`config.mk`:
```
export PLATFORM = ihp-sg13g2
export DESIGN_NAME = dtl_loader_slave
export DESIGN_NICKNAME = d
export VERILOG_FILES = /design/src/rtl/dtl_loader_slave_pkg.sv /design/src/rtl/dtl_loader_slave.sv
export SDC_FILE = /design/constraint.sdc
export NUM_CORES = 1
export LEC_CHECK = 0
export ABC_AREA = 1
export CAP_MARGIN = 5
export CELL_PAD_IN_SITES_DETAIL_PLACEMENT = 0
export CELL_PAD_IN_SITES_GLOBAL_PLACEMENT = 1
export CORE_ASPECT_RATIO = 1.75
export CORE_MARGIN = 20
export CORE_UTILIZATION = 52
export DETAILED_ROUTE_END_ITERATION = 6
export DONT_BUFFER_PORTS = 1
export PLACE_DENSITY = 0.91
export SLEW_MARGIN = 20
export SYNTH_ARGS = -nofsm -noshare
export SYNTH_HDL_FRONTEND = slang
export SYNTH_SLANG_ARGS = --single-unit
export TNS_END_PERCENT = 30
```
`constraint.sdc`:
```
create_clock -name iClk -period 6.5 [get_ports iClk]
set_input_delay 0 -clock iClk [delete_from_list [all_inputs] [get_ports iClk]]
set_output_delay 0 -clock iClk [all_outputs]
set_load 0.02 [all_outputs]
```
`src/rtl/dtl_loader_slave_pkg.sv`:
```
// Shared definitions for the DTL loader control window: register offsets,
// FSM states, register selectors and status bit positions.
package dtl_loader_slave_pkg;

  localparam logic [31:0] OFF_CTRL      = 32'd0;
  localparam logic [31:0] OFF_RUN       = 32'd4;
  localparam logic [31:0] OFF_STATE_CMD = 32'd8;
  localparam logic [31:0] OFF_RADDR     = 32'd12;
  localparam logic [31:0] OFF_WADDR     = 32'd16;

  localparam int unsigned ST_DONE   = 0;
  localparam int unsigned ST_HALTED = 1;
  localparam int unsigned ST_BUSY   = 2;

  typedef enum logic [1:0] {
    S_IDLE,
    S_WRITE,
    S_READ
  } state_e;

  typedef enum logic [2:0] {
    REG_CTRL,
    REG_RUN,
    REG_CMD,
    REG_RADDR,
    REG_WADDR,
    REG_NONE
  } reg_sel_e;

  function automatic reg_sel_e decode(input logic [31:0] off);
    case (off)
      OFF_CTRL:      return REG_CTRL;
      OFF_RUN:       return REG_RUN;
      OFF_STATE_CMD: return REG_CMD;
      OFF_RADDR:     return REG_RADDR;
      OFF_WADDR:     return REG_WADDR;
      default:       return REG_NONE;
    endcase
  endfunction

endpackage

```
`src/rtl/dtl_loader_slave.sv`:
```
// DTL target for the CGRA loader control window (config start, core reset,
// state command/addresses, status). DTL_LOADER_BURST_EN enables multi-beat bursts.
module dtl_loader_slave
  import dtl_loader_slave_pkg::*;
#(
  parameter logic [31:0] BASE_ADDR             = 32'hC0000,
  parameter int unsigned INTERFACE_WIDTH       = 32,
  parameter int unsigned INTERFACE_ADDR_WIDTH  = 32,
  parameter int unsigned INTERFACE_BLOCK_WIDTH = 5,
  parameter int unsigned STATE_CMD_WIDTH       = 6
) (
  input  logic                               iClk,
  input  logic                               iReset,
  input  logic                               iDTL_CommandValid,
  output logic                               oDTL_CommandAccept,
  input  logic                               iDTL_CommandReadWrite,
  input  logic [INTERFACE_ADDR_WIDTH-1:0]    iDTL_Address,
  input  logic [INTERFACE_BLOCK_WIDTH-1:0]   iDTL_BlockSize,
  input  logic                               iDTL_WriteValid,
  output logic                               oDTL_WriteAccept,
  input  logic [INTERFACE_WIDTH-1:0]         iDTL_WriteData,
  input  logic [INTERFACE_WIDTH/8-1:0]       iDTL_WriteEnable,
  input  logic                               iDTL_WriteLast,
  output logic                               oDTL_ReadValid,
  input  logic                               iDTL_ReadAccept,
  output logic [INTERFACE_WIDTH-1:0]         oDTL_ReadData,
  output logic                               oDTL_ReadLast,
  input  logic                               iConfigDone,
  input  logic                               iHalted,
  output logic                               oConfigStart,
  output logic                               oCoreReset,
  output logic [STATE_CMD_WIDTH-1:0]         oStateCmd,
  output logic [INTERFACE_WIDTH-1:0]         oStateReadAddr,
  output logic [INTERFACE_WIDTH-1:0]         oStateWriteAddr
);

  localparam int unsigned DW   = INTERFACE_WIDTH;
  localparam int unsigned AW   = INTERFACE_ADDR_WIDTH;
  localparam int unsigned BW   = INTERFACE_BLOCK_WIDTH;
  localparam int unsigned BE_W = INTERFACE_WIDTH / 8;

  state_e                     state_q, state_d;
  logic [AW-1:0]              addr_q, addr_d;
  logic [BW-1:0]              cnt_q, cnt_d;
  logic [DW-1:0]              rdata_q, rdata_d;
  logic                       busy_q, busy_d;
  logic                       done_prev_q;
  logic                       start_q, start_d;
  logic                       run_q, run_d;
  logic [STATE_CMD_WIDTH-1:0] cmd_q, cmd_d;
  logic [DW-1:0]              raddr_q, raddr_d;
  logic [DW-1:0]              waddr_q, waddr_d;

  logic                       wr_en;
  logic                       done_rise;
  logic [AW-1:0]              rd_addr;
  logic [DW-1:0]              rd_mux;
  logic [BW-1:0]              beats_m1;
  reg_sel_e                   wr_sel;

`ifdef DTL_LOADER_BURST_EN
  logic unused_inputs;
  assign unused_inputs = iDTL_WriteLast;
  assign beats_m1      = iDTL_BlockSize;
`else
  logic unused_inputs;
  assign unused_inputs = iDTL_WriteLast ^ (^iDTL_BlockSize);
  assign beats_m1      = '0;
`endif

  // Read data is registered one beat ahead: at command accept from the command
  // address, and on each ReadAccept from the following word.
  always_comb begin
    rd_addr = (state_q == S_IDLE) ? iDTL_Address : addr_q + AW'(4);
    rd_mux  = '0;
    unique case (decode(32'(rd_addr - BASE_ADDR)))
      REG_CTRL: begin
        rd_mux[ST_DONE]   = iConfigDone;
        rd_mux[ST_HALTED] = iHalted;
        rd_mux[ST_BUSY]   = busy_q;
      end
      REG_RUN:   rd_mux[0] = run_q;
      REG_CMD:   rd_mux[STATE_CMD_WIDTH-1:0] = cmd_q;
      REG_RADDR: rd_mux = raddr_q;
      REG_WADDR: rd_mux = waddr_q;
      default:   rd_mux = '0;
    endcase
  end

  always_comb begin
    state_d            = state_q;
    addr_d             = addr_q;
    cnt_d              = cnt_q;
    rdata_d            = rdata_q;
    wr_en              = 1'b0;
    oDTL_CommandAccept = 1'b0;
    oDTL_WriteAccept   = 1'b0;
    oDTL_ReadValid     = 1'b0;
    unique case (state_q)
      S_IDLE: begin
        oDTL_CommandAccept = 1'b1;
        if (iDTL_CommandValid) begin
          addr_d = iDTL_Address;
          cnt_d  = beats_m1;
          if (iDTL_CommandReadWrite) begin
            state_d = S_READ;
            rdata_d = rd_mux;
          end else begin
            state_d = S_WRITE;
          end
        end
      end
      S_WRITE: begin
        oDTL_WriteAccept = 1'b1;
        if (iDTL_WriteValid) begin
          wr_en  = 1'b1;
          addr_d = addr_q + AW'(4);
          if (cnt_q == '0) state_d = S_IDLE;
          else             cnt_d   = cnt_q - BW'(1);
        end
      end
      S_READ: begin
        oDTL_ReadValid = 1'b1;
        if (iDTL_ReadAccept) begin
          addr_d = addr_q + AW'(4);
          if (cnt_q == '0) begin
            state_d = S_IDLE;
            rdata_d = '0;
          end else begin
            cnt_d   = cnt_q - BW'(1);
            rdata_d = rd_mux;
          end
        end
      end
      default: state_d = S_IDLE;
    endcase
  end

  // A config-done rising edge clears busy before any CTRL write is considered.
  always_comb begin
    wr_sel    = decode(32'(addr_q - BASE_ADDR));
    done_rise = iConfigDone & ~done_prev_q;
    start_d   = wr_en && (wr_sel == REG_CTRL) && !busy_q && !done_rise;
    busy_d    = start_d | (busy_q & ~done_rise);
    run_d     = run_q;
    cmd_d     = cmd_q;
    raddr_d   = raddr_q;
    waddr_d   = waddr_q;
    if (wr_en) begin
      unique case (wr_sel)
        REG_RUN: if (iDTL_WriteEnable[0]) run_d = iDTL_WriteData[0];
        REG_CMD: if (iDTL_WriteEnable[0]) cmd_d = iDTL_WriteData[STATE_CMD_WIDTH-1:0];
        REG_RADDR:
          for (int unsigned b = 0; b < BE_W; b++)
            if (iDTL_WriteEnable[b]) raddr_d[8*b +: 8] = iDTL_WriteData[8*b +: 8];
        REG_WADDR:
          for (int unsigned b = 0; b < BE_W; b++)
            if (iDTL_WriteEnable[b]) waddr_d[8*b +: 8] = iDTL_WriteData[8*b +: 8];
        default: ;
      endcase
    end
  end

  always_ff @(posedge iClk or negedge iReset) begin
    if (!iReset) begin
      state_q     <= S_IDLE;
      addr_q      <= '0;
      cnt_q       <= '0;
      rdata_q     <= '0;
      busy_q      <= 1'b0;
      done_prev_q <= 1'b0;
      start_q     <= 1'b0;
      run_q       <= 1'b1;
      cmd_q       <= '0;
      raddr_q     <= '0;
      waddr_q     <= '0;
    end else begin
      state_q     <= state_d;
      addr_q      <= addr_d;
      cnt_q       <= cnt_d;
      rdata_q     <= rdata_d;
      busy_q      <= busy_d;
      done_prev_q <= iConfigDone;
      start_q     <= start_d;
      run_q       <= run_d;
      cmd_q       <= cmd_d;
      raddr_q     <= raddr_d;
      waddr_q     <= waddr_d;
    end
  end

  assign oDTL_ReadData   = rdata_q;
  assign oDTL_ReadLast   = oDTL_ReadValid && (cnt_q == '0);
  assign oConfigStart    = start_q;
  assign oCoreReset      = run_q;
  assign oStateCmd       = cmd_q;
  assign oStateReadAddr  = raddr_q;
  assign oStateWriteAddr = waddr_q;

endmodule
```
==> out/metrics.yaml, run 1 <==
status: "finished with violations"
violations: "fanout limit"
dr.pass1.iters: 5
tap_cells: 0
synth_top_area_share_pct: 51.0
critPathArrivalTime_ns: 4.38
grt_pass1_wl_um: 48200
path_class: "flip-flop to flip-flop"
layout-drive-gt1-share_pct: 7.27
hold_ws_ns: 0.0610
grt_util_all_layers_pct: 10.2
syn_area_per_cell_um2: 14.7
cap_violations: 0
core_area_um2: 26100
wl_metal2_um: 16900
min_from: "iDTL_ReadAccept"
rsz0062_at_grt: "no"
initial_utilization_pct: 53.3
clockBufferDepth: 3
cellPowerDensity_nw_per_um2: 187
port_buffers: 0
clock-root-buffer: "buf_8"
route.detailed.drc: 0
avgViaCountPerCell: 6.11
synth_common_cells: "193 x nand2_1, 170 x o21ai_1, 145 x dfrbpq_1"
skew_ns: 0.00859
die_h_um: 256
worstSetupStartpoint: "addr_q[2]"
synth_top_area_cell: "dfrbpq_1"
syn_to_final_growth_pct: 21.9
postCtsSetupRepairBufs: 0
max_stage_delay_ns: 0.38
worst_slew_pin_slew_ns: 0.435
dr_wl_metal4_um: 1170
via_count: 6887
ys_seq_area_share_pct: 51.0
clk_latency_ns: 0.37
placed_cells: 956
ir_worst_vdd_mv: 4.79
cts_max_level: 5
synth_area_leaders: "dfrbpq_1 51%, o21ai_1 11%, nand2_1 10%"
crit_chain: "nand2_2 > nor3_2 > nand4_1 > nor3_2 > nand4_1 > nor3_2 > nand4_1 > nor3_2 > nand4_1 > nor3_2 > nand3_1 > nand2_1 > nand2_2 > nor2_2 > nand2_2 > nand2_2 > and2_1 > nand3_1 > buf_1 > buf_1 > nor2b_2 > o21ai_1 > nand2_1"
syn-cell-area_um2: 13900
hold_viol_final: 0
setup-tns-final_ns: 0
wl_per_cell_um: 29.1
critical_path_required_ns: 6.75
drv_slew: 0
fin_util_pct: 65.0
ys_seq_elements: 145
metal3_length_um: 14700
ff2ff_setup_slack_ns: 2.36
crit_path_end_kind: "flip-flop"
fmax_mhz: 242
period_share_pct: 63.6
die_w_um: 164
synthMostInstantiatedCell: "nand2_1"
slew_headroom_pct: 82.6
grt_overflow: 0
antenna_found_initial: 0
cts_inserted_buffers: 49
clk_pin_slew_worst_paths_ns: 0.03
ios: 190
ys_types: 29
dieArea_um2: 42000
antenna_cells: 0
wl_um: 32800
cts_tree: "built"
cpMostUsedCell: "nor3_2"
start_kind: "flip-flop"
globalplace.congestion: 0.570
ys_warn_count: 1
dpl.hpwl_um: 23500
clock-sinks: 145
num_rows: 56
syn_inst: 944
cp_max_fo: 7
setup_violations: 0
syn_nets: 1026
leakage_nw: 698
final_cell_count_no_fill: 1128
drtIter0Drc: 305
grt_pass1_vias: 6642
reg2reg_from: "addr_q[2]"
drv_fanout: 1
synth_ff_type: "dfrbpq_1"
nNetsFinal: 1197
ant_nets: 0
hp-class: "input port to flip-flop"
grt_max_degree: 146
period_minus_slack_ns: 4.14
cpMaxStageDelayCell: "nand3_1"
-- routing by layer --
metal	vias to the layer above	share of wire [%]	track usage, %
Metal4	0	3.6	0.322
Metal5	-	0	0
Metal2	3146	52	25.5
Metal3	196	45	16.0
Metal1	3545	-	-
-- worst max-delay path, delay by kind of cell (launching register included) --
family,cells,cell delay (ns)
compound gates,1,0.07
flops,1,0.27
simple gates,20,3.17
buf+inv,2,0.49
-- layout by cell type (no fill, tap or decap), drive strengths merged --
cell and n:
dfrbpq 145, and3 1, a22oi 3, dlygate4sd3 82, nand3 17, mux2 2
nand2 199, a21o 7, nor2 48, o21ai 170, buf 129, a21oi 31
and2 5, nor4 12, or3 1, inv 134, nor3 25, nor2b 67
nand2b 5, nand4 27, xnor2 18
-- state kept, by name, summed over array words and instances (netlist names) --
| register | cells |
|---|---|
| addr_q | 32 |
| oDTL_ReadData | 32 |
| oStateReadAddr | 32 |
| oStateWriteAddr | 32 |
| oStateCmd | 6 |
| cnt_q | 5 |
| state_q | 2 |
| busy_q | 1 |
| done_prev_q | 1 |
| oConfigStart | 1 |
| oCoreReset | 1 |
-- cells by family after synthesis --
group / after synthesis / share of synthesized area [%]
xor+xnor: 18 / 1.88
buf+inv: 161 / 7.95
flops: 145 / 51.0
compound gates: 211 / 14.0
simple gates: 407 / 24.9
mux: 2 / 0.261
-- path summary, 6_finish.rpt --
path / depth (start not counted) / end
setup / recovery: 23 / oDTL_ReadData[14]
hold / removal: 6 / state_q[0]
setup reg to reg: 23 / oDTL_ReadData[14]
hold reg to reg: 2 / cnt_q[4]
max in group asynchronous: 5 / oDTL_ReadData[6]
min in group asynchronous: 3 / oStateReadAddr[10]
-- layout make-up --
class | count | area, um2
fillers | 1231 | 9150
flip-flops and latches | 145 | 7100
multi-input cells | 638 | 5710
repair buffers | 162 | 1920
clock buffers | 49 | 1500
inverters | 119 | 648
clock inverters | 15 | 81.6
-- stage by stage --
step	setup WS [ns]	total power, mW	cell area (um2)
after detailed placement	2.45	2.05	13900
after global placement	2.52	2.04	13900
after floorplan	3.70	1.89	13900
after global routing	2.00	3.31	17000
final	2.36	3.17	17000
after CTS	2.42	3.17	16800
-- repair_timing --
item                                   in CTS  in global routing
gates resized for setup                     0                  0
setup endpoints to repair                   0                  0
hold buffers                               82                  0
endpoints found under the hold margin     255                  0
-- power by group --
| part | internal, mW | switching (mW) |
|---|---|---|
| logic | 0.217 | 0.442 |
| registers | 1.38 | 0.0730 |
| clock network | 0.736 | 0.322 |
Note: power is estimated with default switching activity, not from simulation.
==> inputs of run 2 (changes only) <==
--- a/config.mk
+++ b/config.mk
@@ -11,10 +11,10 @@
 export CELL_PAD_IN_SITES_GLOBAL_PLACEMENT = 1
 export CORE_ASPECT_RATIO = 1.75
 export CORE_MARGIN = 20
-export CORE_UTILIZATION = 52
+export CORE_UTILIZATION = 48
 export DETAILED_ROUTE_END_ITERATION = 6
 export DONT_BUFFER_PORTS = 1
-export PLACE_DENSITY = 0.91
+export PLACE_DENSITY = 0.85
 export SLEW_MARGIN = 20
 export SYNTH_ARGS = -nofsm -noshare
 export SYNTH_HDL_FRONTEND = slang
==> constraint.sdc (replaced) <==
create_clock -name iClk -period 4.2 [get_ports iClk]
set_input_delay 0 -clock iClk [delete_from_list [all_inputs] [get_ports iClk]]
set_output_delay 0 -clock iClk [all_outputs]
set_load 0.02 [all_outputs]
==> out/metrics.yaml, run 2 (synthesis gave the netlist of run 1 again) <==
status: "finished with violations"
violations: "fanout limit"
rsz0062_at_grt: "no"
port_buffers: 0
max_stage_delay_ns: 0.33
cp_max_fo: 8
via_count: 6974
switching_share_pct: 26.7
setup-tns-final_ns: 0
critical_path_required_ns: 4.45
cap_violations: 0
slew_headroom_pct: 85.5
initial_utilization_pct: 49.5
critPathArrivalTime_ns: 4.05
dpl.hpwl_um: 23800
grt_max_degree: 146
setup_violations: 0
hp-class: "input port to flip-flop"
drv_slew: 0
start_kind: "flip-flop"
layout-drive-gt1-share_pct: 7.38
route.detailed.drc: 0
syn_to_final_growth_pct: 21.5
skew_ns: 0.00714
cpMaxStageDelayCell: "a21oi_1"
period_share_pct: 90.6
postCtsSetupRepairBufs: 0
cellPowerDensity_nw_per_um2: 290
dr.pass1.iters: 4
clockBufferDepth: 3
p_comb_share_pct: 20.7
antenna_cells: 0
num_rows: 58
fmax_mhz: 263
drv_fanout: 1
ant_nets: 0
clock-root-buffer: "buf_8"
avgViaCountPerCell: 6.20
fin_area_um2: 16900
drtIter0Drc: 345
dieArea_um2: 44800
leakage_nw: 814
cts_inserted_buffers: 49
antenna_found_initial: 0
grt_pass1_vias: 6528
grt_overflow: 0
crit_chain: "nand3_1 > nor3_1 > nand4_1 > nor3_1 > nand4_1 > nor3_1 > nand4_1 > xnor2_1 > o21ai_1 > nand4_1 > a21oi_1 > and2_1 > nand3_1 > buf_1 > buf_1 > nor2b_2 > o21ai_1 > nand2_1"
cpMostUsedCell: "nand4_1"
die_w_um: 169
globalplace.congestion: 0.568
cts_max_level: 5
nNetsFinal: 1194
grt_util_all_layers_pct: 9.67
period_minus_slack_ns: 3.80
ctsResizeCount: 0
die_h_um: 265
path_class: "flip-flop to flip-flop"
most-common-layout-cells: "193 x nand2_1, 170 x o21ai_1, 145 x dfrbpq_1"
cts_tree: "built"
wl_per_cell_um: 29.7
clock-sinks: 145
switchingPower_mw: 1.31
critPathBufInv: 2
core_area_um2: 28100
grt_pass1_wl_um: 48100
crit_path_end_kind: "flip-flop"
dpl-instance-area_um2: 13900
clk_latency_ns: 0.37
final_common_cell: "nand2_1"
clk_pin_slew_worst_paths_ns: 0.03
hold_viol_final: 0
p_total_mw: 4.91
seq_power_share_pct: 45.7
worst_slew_pin_slew_ns: 0.365
wl_um: 33400
critical-path-top-delay-family: "simple AND/OR/NAND/NOR gates"
internal-power_mw: 3.60
ios: 190
ir_worst_vdd_mv: 6.00
clockPowerShare_pct: 33.6
tap_cells: 0
run 2: changes by cell type in the layout (fill, tap and decap cells not counted):
cell and change:
dlygate4sd3_1 -4, buf_4 +1
run 2: cell type report:
cell class                 instances  area (um2)
fill                            1454       11200
timing repair buffer             159        1870
clock buffer                      49        1500
inverter                         119         648
clock inverter                    15        81.6
multi-input combinational        638        5710
sequential                       145        7100
run 2: path summary, 6_finish.rpt:
kind | startpoint | end | slack [ns] | cells past startpoint
max in group asynchronous | iReset | addr_q[3] | 3.02 | 5
setup reg to reg | addr_q[2] | oDTL_ReadData[20] | 0.40 | 18
hold reg to reg | cnt_q[4] | cnt_q[4] | 0.27 | 2
min in group asynchronous | iReset | oStateWriteAddr[25] | 0.52 | 3
hold / removal | iDTL_ReadAccept | state_q[1] | 0.05 | 6
setup / recovery | addr_q[2] | oDTL_ReadData[20] | 0.40 | 18
run 2: repair_timing:
item,4_1_cts,5_1_grt
endpoints found under the setup margin,0,0
hold endpoints to repair,255,0
hold buffers,78,0
run 2: stage by stage:
step | util, % | cells | setup WS (ns) | hold WS (ns)
after floorplan | - | 944 | 1.40 | 0.0322
after global placement | 49.4 | 958 | 0.492 | 0.0357
after detailed placement | 49.4 | 958 | 0.423 | 0.0356
after CTS | 59.6 | 1100 | 0.403 | 0.0221
after global routing | 60.2 | 1125 | 0.0236 | 0.0477
final | 60.2 | 1125 | 0.395 | 0.0499
run 2: metal layers:
| metal | part of all wire [%] | wire [um] | track usage [%] |
|---|---|---|---|
| Metal5 | 0.024 | 8 | 0 |
| Metal3 | 45 | 15000 | 14.9 |
| Metal4 | 2.9 | 964 | 0.133 |
| Metal2 | 52 | 17400 | 24.9 |
run 2: worst min-delay path: cells and delay by family:
kind | cells | cell delay, ns
simple gates | 2 | 0.15
compound gates | 3 | 0.20
buf+inv | 1 | 0.03
run 2: power groups by stage:
| stage | combinational (mW) | clock [mW] | sequential, mW |
|---|---|---|---|
| 6_report | 1.02 | 1.65 | 2.25 |
| 5_1_grt | 1.13 | 1.73 | 2.26 |
| 4_1_cts | 0.997 | 1.66 | 2.26 |
| 3_5_place_dp | 0.914 | 0 | 2.26 |
| 3_3_place_gp | 0.908 | 0 | 2.26 |
| 2_1_floorplan | 0.709 | 0 | 2.22 |
==> inputs of run 3 (changes only) <==
--- a/config.mk
+++ b/config.mk
@@ -14,7 +14,7 @@
 export CORE_UTILIZATION = 48
 export DETAILED_ROUTE_END_ITERATION = 6
 export DONT_BUFFER_PORTS = 1
-export PLACE_DENSITY = 0.85
+export PLACE_DENSITY_LB_ADDON = 0.1
 export SLEW_MARGIN = 20
 export SYNTH_ARGS = -nofsm -noshare
 export SYNTH_HDL_FRONTEND = slang
==> out/metrics.yaml, run 3 (synthesis gave the netlist of run 1 again) <==
dr.pass1.iters: 4
start_kind: "flip-flop"
antenna_cells: 0
critical_path_required_ns: 4.45
holdBufCountCts: 83
fin_util_pct: 60.6
ant_nets: 0
nNetsFinal: 1200
via_count: 7007
avgViaCountPerCell: 6.20
period_minus_slack_ns: 3.75
whs_endpoint: "oDTL_ReadData[3]"
path_class: "flip-flop to flip-flop"
grt_overflow: 0
die_h_um: 265
slew_headroom_pct: 82.3
cp_max_fo: 7
dieArea_um2: 44800
ir_worst_vdd_mv: 8.87
r2r_cells: 18
final_common_cell: "nand2_1"
grt_max_degree: 146
rr_endpoint: "oDTL_ReadData[23]"
num_rows: 58
drv_fanout: 1
status: "finished with violations"
min_from: "iDTL_CommandValid"
grt_pass1_wl_um: 50000
hp-class: "input port to flip-flop"
dpl-instance-area_um2: 13900
drtIter0Drc: 451
hold_ws_ns: 0.0452
syn_to_final_growth_pct: 22.2
rsz0062_at_grt: "no"
clk_pin_slew_worst_paths_ns: 0.03
fin_area_um2: 17000
wl_per_cell_um: 30.1
ff2ff_setup_slack_ns: 0.45
fmax_mhz: 266
clockBufferDepth: 3
dpl.hpwl_um: 25000
globalplace.congestion: 0.582
port_buffers: 0
cellPowerDensity_nw_per_um2: 290
skew_ns: 0.00927
ios: 190
cts_inserted_buffers: 49
hold_viol_final: 0
antenna_found_initial: 0
cts_max_level: 5
worstSetupStartpoint: "addr_q[3]"
reg2reg_from: "addr_q[3]"
clock-sinks: 145
grt_util_all_layers_pct: 10.0
initial_utilization_pct: 49.5
crit_path_end_kind: "flip-flop"
cts_tree: "built"
violations: "fanout limit"
die_w_um: 169
postCtsSetupRepairBufs: 0
clock-root-buffer: "buf_8"
route.detailed.drc: 0
setup_violations: 0
layout-drive-gt1-share_pct: 7.52
cap_violations: 0
grt_pass1_vias: 6726
p_total_mw: 4.93
core_area_um2: 28100
leakage_nw: 810
ctsResizeCount: 0
wl_um: 34100
worst_slew_pin_slew_ns: 0.444
clk_latency_ns: 0.37
most-common-layout-cells: "193 x nand2_1, 170 x o21ai_1, 145 x dfrbpq_1"
hold_path_depth: 5
setup-tns-final_ns: 0
critPathArrivalTime_ns: 4.00
period_share_pct: 89.4
tap_cells: 0
drv_slew: 0
run 3: area by class of cell:
type                       count  area [um2]
fill                        1459       11100
sequential                   145        7100
multi-input combinational    638        5710
timing repair buffer         165        1970
clock buffer                  49        1500
inverter                     119         648
clock inverter                15        81.6
run 3: worst max path at each step:
stage	endpoint	slack [ns]	cells after the start
2_1_floorplan	oDTL_ReadData[10]	1.40	25
3_3_place_gp	oDTL_ReadData[23]	0.57	18
3_5_place_dp	oDTL_ReadData[6]	0.45	18
4_1_cts	oDTL_ReadData[6]	0.45	18
5_1_grt	oDTL_ReadData[24]	0.07	18
6_report	oDTL_ReadData[23]	0.45	18
run 3: power breakdown:
group	internal (mW)	switching, mW
logic	0.342	0.702
clock network	1.14	0.499
registers	2.13	0.115
run 3: through the flow:
stage                     worst slack (ns)  cells
after global routing                0.0653   1131
after CTS                            0.447   1106
after detailed placement             0.453    959
final                                0.446   1131
after global placement               0.568    959
after floorplan                       1.40    944
run 3: layer usage:
layer / routed length, um / vias up / track usage (%)
Metal5: 30 / - / 0
Metal4: 1330 / 2 / 0.246
Metal3: 15200 / 203 / 15.3
Metal2: 17500 / 3228 / 25.8
Metal1: - / 3574 / -
run 3: critical path, cell delays in order, from the launching register on:
cell	delay, ns
dfrbpq_1	0.26
nand3_1	0.15
nor3_1	0.27
nand4_1	0.23
nor3_1	0.14
buf_1	0.16
nand4_1	0.20
nor3_1	0.31
nand4_1	0.24
xnor2_1	0.16
o21ai_1	0.10
nand4_1	0.15
a21oi_1	0.29
and2_1	0.21
nand3_1	0.36
buf_2	0.21
nor2b_1	0.08
o21ai_1	0.07
nand2_1	0.04
